### src/rtl/if_id_skid_pkg.sv
//============================================================================
// Module  : if_id_skid_pkg
// Brief   : Shared constants, defaults and state encoding for the IF/ID skid stage.
// Revision: 1.0 - initial release
//============================================================================
`default_nettype none

package if_id_skid_pkg;

    localparam int          DEF_XLEN      = 32;
    localparam int          DEF_ILEN      = 32;
    localparam logic [31:0] DEF_NOP_INSTR = 32'h0000_0013;

    localparam logic TRUE       = 1'b1;
    localparam logic FALSE      = 1'b0;
    localparam logic RST_ACTIVE = 1'b1;

    // Encoding 2'd3 is unused and recovers to ST_EMPTY.
    typedef enum logic [1:0] {
        ST_EMPTY = 2'd0,
        ST_ONE   = 2'd1,
        ST_TWO   = 2'd2
    } state_e;

endpackage : if_id_skid_pkg

`default_nettype wire

### src/rtl/if_id_skid_pipe_perf_cnt.sv
//============================================================================
// Module  : pipe_perf_cnt
// Brief   : 32-bit wrapping event counter with synchronous clear.
// Revision: 1.0 - initial release
//============================================================================
`default_nettype none

module pipe_perf_cnt
    import if_id_skid_pkg::*;
(
    input  logic        clk,
    input  logic        rst,
    input  logic        inc_i,
    output logic [31:0] cnt_o
);

    logic [31:0] cnt_q;

    always_ff @(posedge clk) begin
        if (rst == RST_ACTIVE) begin
            cnt_q <= '0;
        end else if (inc_i == TRUE) begin
            cnt_q <= cnt_q + 32'd1;
        end
    end

    assign cnt_o = cnt_q;

endmodule : pipe_perf_cnt

`default_nettype wire

### src/rtl/if_id_skid.sv
//============================================================================
// Module  : if_id_skid
// Brief   : IF/ID pipeline register with valid/ready handshake and a
//           two-entry (main + skid) buffer. Optional counters: IF_ID_SKID_PERF_EN.
// Revision: 1.0 - initial release
//============================================================================
`default_nettype none

module if_id_skid
    import if_id_skid_pkg::*;
#(
    parameter int              XLEN      = DEF_XLEN,
    parameter int              ILEN      = DEF_ILEN,
    parameter logic [ILEN-1:0] NOP_INSTR = ILEN'(DEF_NOP_INSTR)
) (
    input  logic            clk,
    input  logic            rst,
    input  logic            flush_i,
    input  logic            in_valid_i,
    output logic            in_ready_o,
    input  logic [XLEN-1:0] in_pc_i,
    input  logic [ILEN-1:0] in_instr_i,
    output logic            out_valid_o,
    input  logic            out_ready_i,
    output logic [XLEN-1:0] out_pc_o,
    output logic [ILEN-1:0] out_instr_o
`ifdef IF_ID_SKID_PERF_EN
    ,
    output logic [31:0]     stall_cnt_o,
    output logic [31:0]     flush_cnt_o
`endif
);

    state_e          state_q,    state_d;
    logic [XLEN-1:0] m_pc_q,     m_pc_d;
    logic [ILEN-1:0] m_instr_q,  m_instr_d;
    logic [XLEN-1:0] s_pc_q,     s_pc_d;
    logic [ILEN-1:0] s_instr_q,  s_instr_d;

    logic m_valid;
    logic in_fire;
    logic out_fire;

    // Entry valid bits are decoded from the registered state, so in_ready has
    // no combinational dependence on out_ready.
    assign m_valid    = (state_q == ST_ONE) || (state_q == ST_TWO);
    assign in_ready_o = (state_q != ST_TWO);
    assign in_fire    = in_valid_i & in_ready_o;
    assign out_fire   = m_valid & out_ready_i;

    always_ff @(posedge clk) begin
        if (rst == RST_ACTIVE) begin
            state_q   <= ST_EMPTY;
            m_pc_q    <= '0;
            m_instr_q <= NOP_INSTR;
            s_pc_q    <= '0;
            s_instr_q <= NOP_INSTR;
        end else begin
            state_q   <= state_d;
            m_pc_q    <= m_pc_d;
            m_instr_q <= m_instr_d;
            s_pc_q    <= s_pc_d;
            s_instr_q <= s_instr_d;
        end
    end

    always_comb begin
        state_d   = state_q;
        m_pc_d    = m_pc_q;
        m_instr_d = m_instr_q;
        s_pc_d    = s_pc_q;
        s_instr_d = s_instr_q;

        if (flush_i == TRUE) begin
            state_d = ST_EMPTY;
        end else begin
            case (state_q)
                ST_EMPTY: begin
                    if (in_fire) begin
                        m_pc_d    = in_pc_i;
                        m_instr_d = in_instr_i;
                        state_d   = ST_ONE;
                    end
                end
                ST_ONE: begin
                    if (in_fire && out_fire) begin
                        m_pc_d    = in_pc_i;
                        m_instr_d = in_instr_i;
                    end else if (in_fire) begin
                        s_pc_d    = in_pc_i;
                        s_instr_d = in_instr_i;
                        state_d   = ST_TWO;
                    end else if (out_fire) begin
                        state_d   = ST_EMPTY;
                    end
                end
                ST_TWO: begin
                    if (out_fire) begin
                        m_pc_d    = s_pc_q;
                        m_instr_d = s_instr_q;
                        state_d   = ST_ONE;
                    end
                end
                default: begin
                    state_d = ST_EMPTY;
                end
            endcase
        end
    end

    assign out_valid_o = m_valid;
    assign out_pc_o    = m_valid ? m_pc_q    : '0;
    assign out_instr_o = m_valid ? m_instr_q : NOP_INSTR;

`ifdef IF_ID_SKID_PERF_EN
    logic stall_evt;
    logic flush_evt;

    assign stall_evt = m_valid & ~out_ready_i;
    assign flush_evt = flush_i & (state_q != ST_EMPTY);

    pipe_perf_cnt u_stall_cnt (
        .clk   (clk),
        .rst   (rst),
        .inc_i (stall_evt),
        .cnt_o (stall_cnt_o)
    );

    pipe_perf_cnt u_flush_cnt (
        .clk   (clk),
        .rst   (rst),
        .inc_i (flush_evt),
        .cnt_o (flush_cnt_o)
    );
`endif

endmodule : if_id_skid

`default_nettype wire

### config.mk
export PLATFORM = asap7
export DESIGN_NAME = if_id_skid
export DESIGN_NICKNAME = d
export VERILOG_FILES = /design/src/rtl/if_id_skid_pkg.sv /design/src/rtl/if_id_skid_pipe_perf_cnt.sv /design/src/rtl/if_id_skid.sv
export SDC_FILE = /design/constraint.sdc
export NUM_CORES = 1
export LEC_CHECK = 0
export BUFFER_PORTS_ARGS = -buffer_cell BUFx2_ASAP7_75t_R
export CAP_MARGIN = 20
export CORE_ASPECT_RATIO = 1.2
export CORE_UTILIZATION = 47
export CORNER = BC
export DETAILED_ROUTE_END_ITERATION = 6
export HOLD_SLACK_MARGIN = 2.0
export PLACE_DENSITY = 0.82
export SKIP_CTS_REPAIR_TIMING = 1
export SLEW_MARGIN = 25
export SYNTH_ARGS = -nofsm -noshare
export SYNTH_HDL_FRONTEND = slang
export SYNTH_HIERARCHICAL = 1
export SYNTH_MINIMUM_KEEP_SIZE = 0
export SYNTH_SLANG_ARGS = --single-unit
### constraint.sdc
# times in ps, capacitances in fF
create_clock -name clk -period 160 [get_ports clk]
set_input_delay 16 -clock clk [delete_from_list [all_inputs] [get_ports clk]]
set_output_delay 16 -clock clk [all_outputs]
set_load 5 [all_outputs]
=== Word-level counts from Yosys, hierarchy flattened ===
Index checks and enable logic that the tools add are counted.
Widths: inputs -> output; s select.

* Output and inout port bits: 66
* Bits in registers: 130
* Word-level logic and storage cells: 41
* Input port bits: 69

* Reduce and logical (&&, ||, !) cells: 8
* Bitwise logic cells: 4
* Equal/unequal tests: 8
* Mux-type cells: 16

{| class="wikitable"
|+ Operator list
! kind !! number
|-
| $mux 32 || 8
|-
| $pmux 32 s3 || 2
|-
| $mux 2 || 5
|-
| $ne 2x2->1 const B || 4
|-
| $reduce_and 4->1 || 2
|-
| $pmux 2 s3 || 1
|-
| $reduce_and 5->1 || 1
|-
| $ne 3x3->1 const B || 1
|-
| $reduce_bool 3->1 || 1
|-
| $and 1x1->1 || 2
|-
| $eq 2x1->1 const B || 1
|-
| $eq 2x2->1 const B || 1
|-
| $logic_not 2->1 || 1
|-
| $ne 2x1->1 const B || 1
|-
| $not 1->1 || 2
|-
| $reduce_or 2->1 || 1
|-
| $logic_and 1x1->1 || 1
|-
| $logic_or 1x1->1 || 1
|}

=== Longest topological paths before layout ===
Gate-level depths: netlist of the first run.

* Depth in word-level cells: 7
* Gate-level depth with buffers: 7
* Gate-level depth less buffers: 4

=== Least setup slack after synthesis of the first run ===
Ideal clock, no wire load.

* Path type: register to output
* From: reg state_q[1]
* To: out out_instr_o[25]
* Required time: 144.0 ps
* Path buffers: 2
* Arrival: 161.3 ps
* Cell stages (with the launch flop): 5
* Slack: -17.3 ps
* Cell sequence: DFFHQNx1 -> XOR2x2 -> BUFx2 -> BUFx2 -> AND2x2

* Longest elaborated chain between the ends: 3

{| class="wikitable"
|+ Ends and longest elaborated chain
! what !! line !! text
|-
| from (decl) || if_id_skid.sv:34 || <nowiki>state_e state_q, state_d;</nowiki>
|-
| from (signal assigned) || if_id_skid.sv:59 || <nowiki>state_q <= state_d;</nowiki>
|-
| $eq 2x1->1 / $eq 2x2->1 (equally long branches) || if_id_skid.sv:46 || <nowiki>assign m_valid = (state_q == ST_ONE) || (state_q == ST_TWO);</nowiki>
|-
| $logic_or 1x1->1 * || if_id_skid.sv:46 ||
|-
| via out_valid_o || if_id_skid.sv:23 || <nowiki>output logic out_valid_o,</nowiki>
|-
| $mux 32 * || if_id_skid.sv:113 || <nowiki>assign out_instr_o = m_valid ? m_instr_q : NOP_INSTR;</nowiki>
|-
| to (decl) || if_id_skid.sv:26 || <nowiki>output logic [ILEN-1:0] out_instr_o</nowiki>
|}

Mark *: on every way through the listed nets, which the timed path passes. The rest lies on a longest branch.

=== Final worst setup path of the first run ===
* From: reg state_q[1]
* To: out out_pc_o[26]

* Longest elaborated chain between the ends: 3

{| class="wikitable"
|+ Ends and longest elaborated chain
! what !! line !! text
|-
| $eq 2x1->1 / $eq 2x2->1 (equally long branches) || if_id_skid.sv:46 ||
|-
| $logic_or 1x1->1 * || if_id_skid.sv:46 ||
|-
| $mux 32 * || if_id_skid.sv:112 || <nowiki>assign out_pc_o = m_valid ? m_pc_q : '0;</nowiki>
|-
| to (decl) || if_id_skid.sv:25 || <nowiki>output logic [XLEN-1:0] out_pc_o,</nowiki>
|}

Mark *: on every way between the ends. The rest lies on a longest branch, timed or not.

==> results of run 1 <==
[stage by stage]
step	power (mW)	hold WS [ps]	cell area (µm²)	utilization, %
finish	3.35	5.30	139	67.3
global route	3.41	3.91	139	67.3
CTS	3.18	-29.5	115	55.7
detailed placement	1.73	39.7	109	52.8
global placement	1.73	39.5	109	52.8
floorplan	1.66	23.9	99.4	-
[metal layers]
metal / wire (µm) / global-route usage (%)
M2: 844 / 20.3
M3: 1380 / 18.0
M4: 282 / 2.93
M5: 113 / 3.72
M6: 0 / 0
M7: 0 / 0
[layout by cell type (no fill, tap or decap), types with 4 or more instances in the layout]
cell and count:
AO21x2 57, AND3x1 4, BUFx10 18, NAND2x1 68, DFFHQNx1 128, AND2x4 16, BUFx12f 7, INVx3 5
BUFx6f 69, BUFx4f 21, INVx1 132, OA211x2 183, BUFx3 30, AND2x2 46, BUFx2 265, AO21x1 72
[worst max-delay path, cell delays in order (launching register included)]
cell      delay [ps]
DFFHQNx2          44
BUFx6f            16
XOR2x2            29
BUFx6f            17
BUFx12f           15
AND2x2            18
BUFx6f            14
[sequential cells by signal, summed over array words and instances, names as in the netlist]
register,count
state_q,2
m_instr_q,32
s_instr_q,32
s_pc_q,32
m_pc_q,32
[area by class of cell]
class / count / area (µm²) / area share (%)
clock buffers: 21 / 4.80 / 3.45
clock inverters: 11 / 1.25 / 0.903
inverters: 133 / 5.83 / 4.20
multi-input cells: 466 / 48.9 / 35.2
flip-flops and latches: 130 / 37.9 / 27.3
well taps: 116 / 3.38 / 2.44
repair buffers: 395 / 36.8 / 26.5
[power by group]
group / switching [mW] / leakage, nW / internal, mW
Clock: 0.594 / 5.46 / 0.903
Sequential: 0.0183 / 21.2 / 1.29
Combinational: 0.238 / 75.6 / 0.311
[worst paths after layout]
check | from | endpoint | slack, ps | cells past startpoint
hold / removal | in_instr_i[0] | s_instr_q[0] | 5 | 5
setup reg to reg | state_q[0] | s_pc_q[20] | -53 | 8
setup / recovery | state_q[1] | out_pc_o[26] | -79 | 6
hold reg to reg | s_instr_q[1] | s_instr_q[1] | 48 | 2
[kinds of logic (layout without fill, tap and decap cells)]
family / Yosys count / after routing / share of synthesized area (%)
AO/OA/AOI/OAI: 322 / 322 / 35.3
buffers and inverters: 217 / 560 / 13.5
flip-flops: 130 / 130 / 38.3
XOR/XNOR: 1 / 1 / 0.162
AND/OR/NAND/NOR: 143 / 143 / 12.8
==> flow_summary.ini, run 1 <==
[timing]
slew_headroom_pct = 63.8
fin_ws_ps = -78.9
fmax_mhz = 4190
fin_crit_sh_pct = 149
drv_slew = 0
finalHoldViolCount = 0
tightestPinTransition_ps = 116
fin_setup_tns_ps = -10179
period_needed_ps = 239
finalClockSkew_ps = 5.93
rsz0062_at_grt = yes
setup_viol = 195

[floorplan]
ioPinCount = 135
die_h_um = 17.9
start_util_pct = 48.0
die_area_um2 = 273
fp.dieW_um = 15.3
core.rowCount = 58
coreArea_um2 = 206

[power]
vdd_drop_max_mv = 9.85
p_leak_nw = 102
p_per_area_nw_per_um2 = 24100

[clock_network]
cts_sinks = 130
insertion_delay_ps = 64
path_clk_slew_ps = 12
clockBufferDepth = 2
cts_buffers = 17
cts_max_level = 4
clockRootBuffer = BUFx4
cts_tree = done

[logic_synthesis]
synth_most_common_cell = OA211x2
synth_cell_types = 23
synth_area_per_cell_um2 = 0.122
syn_area_um2 = 99.1
synth_nets = 882
synth.area.top_cells = DFFHQNx1, OA211x2, AO21x1
ys_warn_count = 32
ys_ff_latch = 130
synth_largest_area_cell = DFFHQNx1
ys_seq_area_share_pct = 38.3
synth_top_area_share_pct = 38.3
syn-instance-count = 813
synthTopCellsByCount = OA211x2, INVx1, DFFHQNx1
postSynth.asyncResetShare_pct = 0
synth_flop_cell = DFFHQNx1

[status]
status = finished with violations
violations = setup timing

[route]
via_per_inst = 6.97
first_pass_iters = 4
drtIter0Drc = 280
vias = 8870
drc_errors = 0
wl_per_cell_um = 2.06
totalWireLength_um = 2620
postRouteAntennaNets = 0

[finish]
drive_gt1_share_pct = 64.7
fin_nets = 1212
fin_cells = 1272
nFillCells = 846
num_antenna_cells = 0
area_delta_synth_final_pct = 40.1

[hold_path]
hold_class = in2reg

[place]
gp_congestion = 0.544
io_buffers = 134
place_ws_ps = -24.8
place_hpwl_um = 1370
dp_cells = 1013

[grt]
overflow = 0
grt_first_pass_wirelength_um = 3250
grt.total_usage_pct = 9.15
grt_pass1_vias = 6832
grt_max_degree = 67

[critical_path]
crit_fanout = 15
critPathCaptureType = output pin
cp-start-kind = flop
arrival_ps = 223
critPathKind = reg2out
required_ps = 144

[flow_run]
timing.max_cap.violations = 0
Note: power is estimated with default switching activity, not from simulation.
==> run 2, diff against run 1 <==
- CORE_UTILIZATION: 47 -> 25
- PLACE_DENSITY: 0.82 -> 0.54
- SETUP_SLACK_MARGIN: unset -> 10.0
- SKIP_CTS_REPAIR_TIMING: 1 -> unset
==> run 2 against run 1 <==
  * The flow still finishes with violations (setup timing)
  * Routed wire length up 11%
  * Flip-flop and latch count did not move
  * Global-route usage shrank 1.8 points
  * Largest cell class unchanged
  * Register-to-register slack got worse by 3 ps
  * Count of clock-buffer cells in the layout grew 7
  * Largest power group unchanged
  * Combinational power rose by 16%
  * Critical endpoint is now out_instr_o[12]
==> flow_summary.ini, run 2 (synthesis gave the netlist of run 1 again) <==
[route]
wl_m2_um = 1130
totalWireLength_um = 2900
postRouteAntennaNets = 0
wl_m3_um = 1490
wl_per_cell_um = 2.14
drtIter0Drc = 170
drc_errors = 0
wl_m4_um = 185
vias = 8729
via_per_inst = 6.46
first_pass_iters = 4

[timing]
finalHoldViolCount = 0
fin_ws_ps = -61.7
fmax_mhz = 4510
drv_slew = 0
finalClockSkew_ps = 4.66
fin_crit_sh_pct = 139
period_needed_ps = 222
setup_viol = 196
tightestPinTransition_ps = 58.0
rsz0062_at_grt = yes
slew_headroom_pct = 81.9

[finish]
multi_input_area_um2 = 53.6
final_cell_mix = BUFx2, OA211x2, INVx1
drive_gt1_share_pct = 69.0
final_common_cell = BUFx2
post-route-cell-area_um2 = 158
fin_util_pct = 40.2
num_antenna_cells = 0
seq_area_um2 = 37.9
fin_nets = 1248
area_delta_synth_final_pct = 59.1
fin_cells = 1352
nFillCells = 1826

[place]
dp_cells = 1079
place_hpwl_um = 1660
io_buffers = 134
post_dp_cell_area_um2 = 115
place_ws_ps = -26.2
gp_congestion = 0.525

[clock_network]
clockBufferDepth = 2
insertion_delay_ps = 60
cts_sinks = 130
cts_max_level = 4
cts_buffers = 17
cts_tree = done
path_clk_slew_ps = 10
clockRootBuffer = BUFx8

[floorplan]
start_util_pct = 25.3
fp.dieW_um = 20.2
core.rowCount = 80
die_area_um2 = 480
die_h_um = 23.8
ioPinCount = 135
coreArea_um2 = 392

[flow_run]
timing.max_cap.violations = 0

[status]
violations = setup timing
status = finished with violations

[grt]
overflow = 0
grt_first_pass_wirelength_um = 4410
grt.total_usage_pct = 7.36
grt_max_degree = 46
grt_pass1_vias = 8333

[critical_path]
cp-start-kind = flop
crit_fanout = 7
crit_chain = XOR2x2 > BUFx6f > BUFx6f > AND2x4 > BUFx6f
slowest_stage = DFFHQNx2
slowest_delay_ps = 43
required_ps = 144
critPathLaunch = state_q[1]
critPathKind = reg2out
worstReg2RegStart = state_q[1]
arrival_ps = 206
cp_common_cell = BUFx6f
critPathCaptureType = output pin

[hold_path]
hold_class = in2reg
hp-start = in_instr_i[3]

[power]
p_total_mw = 4.22
vdd_drop_max_mv = 12.1
p_leak_nw = 127
p_per_area_nw_per_um2 = 26800
## run 2: changes by cell type in the layout (fill, tap and decap cells not counted), moves of 3 or more
| cell | delta |
|---|---|
| AND2x2 | -45 |
| AND2x4 | +45 |
| NAND2x1 | -37 |
| NAND2x2 | +37 |
| BUFx6f | +33 |
| BUFx12f | +29 |
| BUFx10 | -18 |
| BUFx4f | -17 |
| BUFx16f | +16 |
| BUFx2 | -6 |
| BUFx3 | -4 |
| BUFx12 | +3 |
| BUFx24 | +3 |
| BUFx4 | +3 |
## run 2: cell type report
type                       instances  area share, %
multi-input combinational        466           34.0
timing repair buffer             431           29.4
sequential                       130           24.1
clock buffer                      28           5.62
inverter                         133           3.74
tap                              160           2.96
clock inverter                     4          0.213
## run 2: critical path: cells and delay by family (launching register included)
family | cells | cell delay (ps)
buffers and inverters | 3 | 50
XOR/XNOR | 1 | 30
flip-flops | 1 | 43
AND/OR/NAND/NOR | 1 | 14
## run 2: worst paths after layout
check	endpoint	cells past startpoint	slack [ps]
setup reg to reg	m_pc_q[19]	9	-56
setup / recovery	out_instr_o[12]	5	-62
hold reg to reg	s_instr_q[1]	2	49
hold / removal	s_instr_q[3]	4	4
## run 2: power by group
group	internal (mW)	switching, mW
clock	1.62	0.653
combinational	0.373	0.264
sequential	1.29	0.0192
## run 2: through the flow
| step | hold slack [ps] | setup TNS, ps |
|---|---|---|
| finish | 4.32 | -10116 |
| global route | 2.07 | -11229 |
| CTS | 2.06 | -10073 |
| detailed placement | 39.7 | -3804 |
| global placement | 39.6 | -3612 |
| floorplan | 23.9 | -1179 |
## run 2: per-layer routing
| layer | global-route usage, % | part of all wire (%) |
|---|---|---|
| M2 | 15.7 | 39 |
| M3 | 15.9 | 51 |
| M6 | 0 | 0 |
| M7 | 0 | 0 |
| M5 | 2.10 | 3.1 |
| M4 | 1.89 | 6.4 |
## run 2: what timing repair did
action	CTS	global route
gates cloned	29	1
pin swaps	73	18
endpoints found under the hold margin	79	1
hold buffers	187	1
setup buffers	21	2
endpoints found under the setup margin	195	196
gates resized for setup	333	38
==> run 3, diff against run 2 <==
- CORE_ASPECT_RATIO: 1.2 -> 2
==> run 3 against run 2 <==
  * The run still ends with setup timing unresolved
  * Sequential power about the same
  * Clock skew increased by 1.1 ps
  * Flip-flop and latch count unchanged
  * Final area decreased by 5.7%
  * Global-route usage increased by 0.064 points
  * Cell count increased by 1.6%
  * Hold slack got worse by 0.17 ps
  * Count of clock-buffer cells in the layout decreased by 3
  * Via count decreased by 1.4%
  * First-iteration DRC count increased by 17%
  * Critical endpoint is now out_pc_o[7]
  * Largest cell class unchanged
==> flow_summary.ini, run 3 (synthesis gave the netlist of run 1 again) <==
[power]
vdd_drop_max_mv = 10.4
p_leak_nw = 113
p_total_mw = 3.99
p_per_area_nw_per_um2 = 26900

[finish]
fin_cells = 1373
post-route-cell-area_um2 = 149
fin_nets = 1224
drive_gt1_share_pct = 65.4
nFillCells = 1796
fin_util_pct = 38.1
final_cell_mix = BUFx2, OA211x2, INVx1
num_antenna_cells = 0
final_common_cell = BUFx2
area_delta_synth_final_pct = 50.0

[critical_path]
reg2reg_setup_slack_ps = -55
slowest_stage = DFFHQNx2
cp_common_cell = BUFx6f
crit_buf_inv = 3
rr_endpoint = m_instr_q[7]
crit_chain = XOR2x2 > BUFx6f > BUFx6f > AND2x2 > BUFx3
critPathKind = reg2out
worstReg2RegStart = state_q[0]
cpLargestDelayFamily = buffers and inverters
crit_fanout = 8
reg2regPathDepth = 8
critPathCaptureType = output pin
slowest_delay_ps = 44
required_ps = 144
arrival_ps = 208
cp-start-kind = flop

[hold_path]
min_to = s_instr_q[14]
hp-start = in_instr_i[14]
hold_class = in2reg
timing.hold.worst_path_depth = 4

[floorplan]
start_util_pct = 25.4
die_h_um = 30.2
fp.dieW_um = 16.1
die_area_um2 = 485
core.rowCount = 103
ioPinCount = 135
coreArea_um2 = 390

[route]
vias = 8603
wl_per_cell_um = 2.13
drtIter0Drc = 199
first_pass_iters = 4
postRouteAntennaNets = 0
drc_errors = 0
via_per_inst = 6.27
totalWireLength_um = 2920

[timing]
fin_hold_ws_ps = 4.15
finalClockSkew_ps = 5.73
fmax_mhz = 4460
finalHoldViolCount = 0
setup_viol = 194
fin_setup_tns_ps = -9550
drv_slew = 0
period_needed_ps = 224
rsz0062_at_grt = yes
tightestPinTransition_ps = 92.1
fin_ws_ps = -64.4
slew_headroom_pct = 71.2
fin_crit_sh_pct = 140

[place]
place_hpwl_um = 1720
place_ws_ps = -25.3
io_buffers = 134
gp_congestion = 0.523
dp_cells = 1118
post_dp_cell_area_um2 = 116

[status]
status = finished with violations
violations = setup timing

[grt]
overflow = 0
grt_max_degree = 63
grt.total_usage_pct = 7.43
grt_pass1_vias = 8404
grt_first_pass_wirelength_um = 4480

[clock_network]
insertion_delay_ps = 61
cts_sinks = 130
clockBufferDepth = 2
cts_buffers = 17
cts_max_level = 4
path_clk_slew_ps = 9
cts_tree = done
clockRootBuffer = BUFx8

[flow_run]
timing.max_cap.violations = 0
[run 3: cell types whose count changed in the layout (fill, tap and decap cells not counted), sizes merged]
cell  before  now
INV      137  139
BUF      459  432
[run 3: worst max-delay path by stage]
| stage | from | end | slack (ps) | depth (start not counted) |
|---|---|---|---|---|
| after floorplan | state_q[1] | s_pc_q[23] | -11 | 6 |
| after CTS | state_q[1] | out_pc_o[8] | -65 | 5 |
| after global placement | state_q[1] | s_pc_q[11] | -24 | 6 |
| after detailed placement | state_q[1] | s_pc_q[13] | -25 | 6 |
| final | state_q[0] | out_pc_o[7] | -64 | 5 |
| after global routing | state_q[0] | out_pc_o[11] | -71 | 5 |
[run 3: what timing repair did]
action                                  4_1_cts  5_1_grt
pin swaps                                    18        5
cloned                                       13        2
endpoints found under the setup margin      195      196
hold buffers                                186        3
setup buffers                                14        6
resized for setup                           180       24
endpoints found under the hold margin        91        3
[run 3: layout make-up]
type / count / area, µm² / share of cell area [%]
clock buffers: 25 / 7.92 / 5.32
clock inverters: 6 / 0.539 / 0.363
inverters: 133 / 5.86 / 3.94
multi-input cells: 466 / 51.0 / 34.3
flip-flops and latches: 130 / 37.9 / 25.5
well taps: 206 / 6.01 / 4.04
repair buffers: 407 / 39.5 / 26.5
[run 3: power breakdown]
group | switching [mW] | total [mW] | internal [mW]
Combinational | 0.253 | 0.588 | 0.334
Clock | 0.640 | 2.10 | 1.46
Sequential | 0.0177 | 1.31 | 1.29
[run 3: metal layers]
layer  global-route usage [%]  share of wire, %  wire, µm  vias to the layer above
M3                       16.7                54      1570                      430
M7                          0                 0         0                        -
M2                       14.6                36      1070                     4653
M6                          0                 0         0                        0
M4                       2.03               6.3       185                       86
M5                       2.41               3.4        99                        0
M1                          -                 -         -                     3434
[run 3: worst reg2reg max path, stage by stage (launching register included)]
cell and delay, ps:
DFFHQNx2 43, BUFx3 17, BUFx4f 17, NOR2x2 10
OA22x2 27, BUFx6f 19, BUFx12f 14, OA211x2 44
AO21x2 18
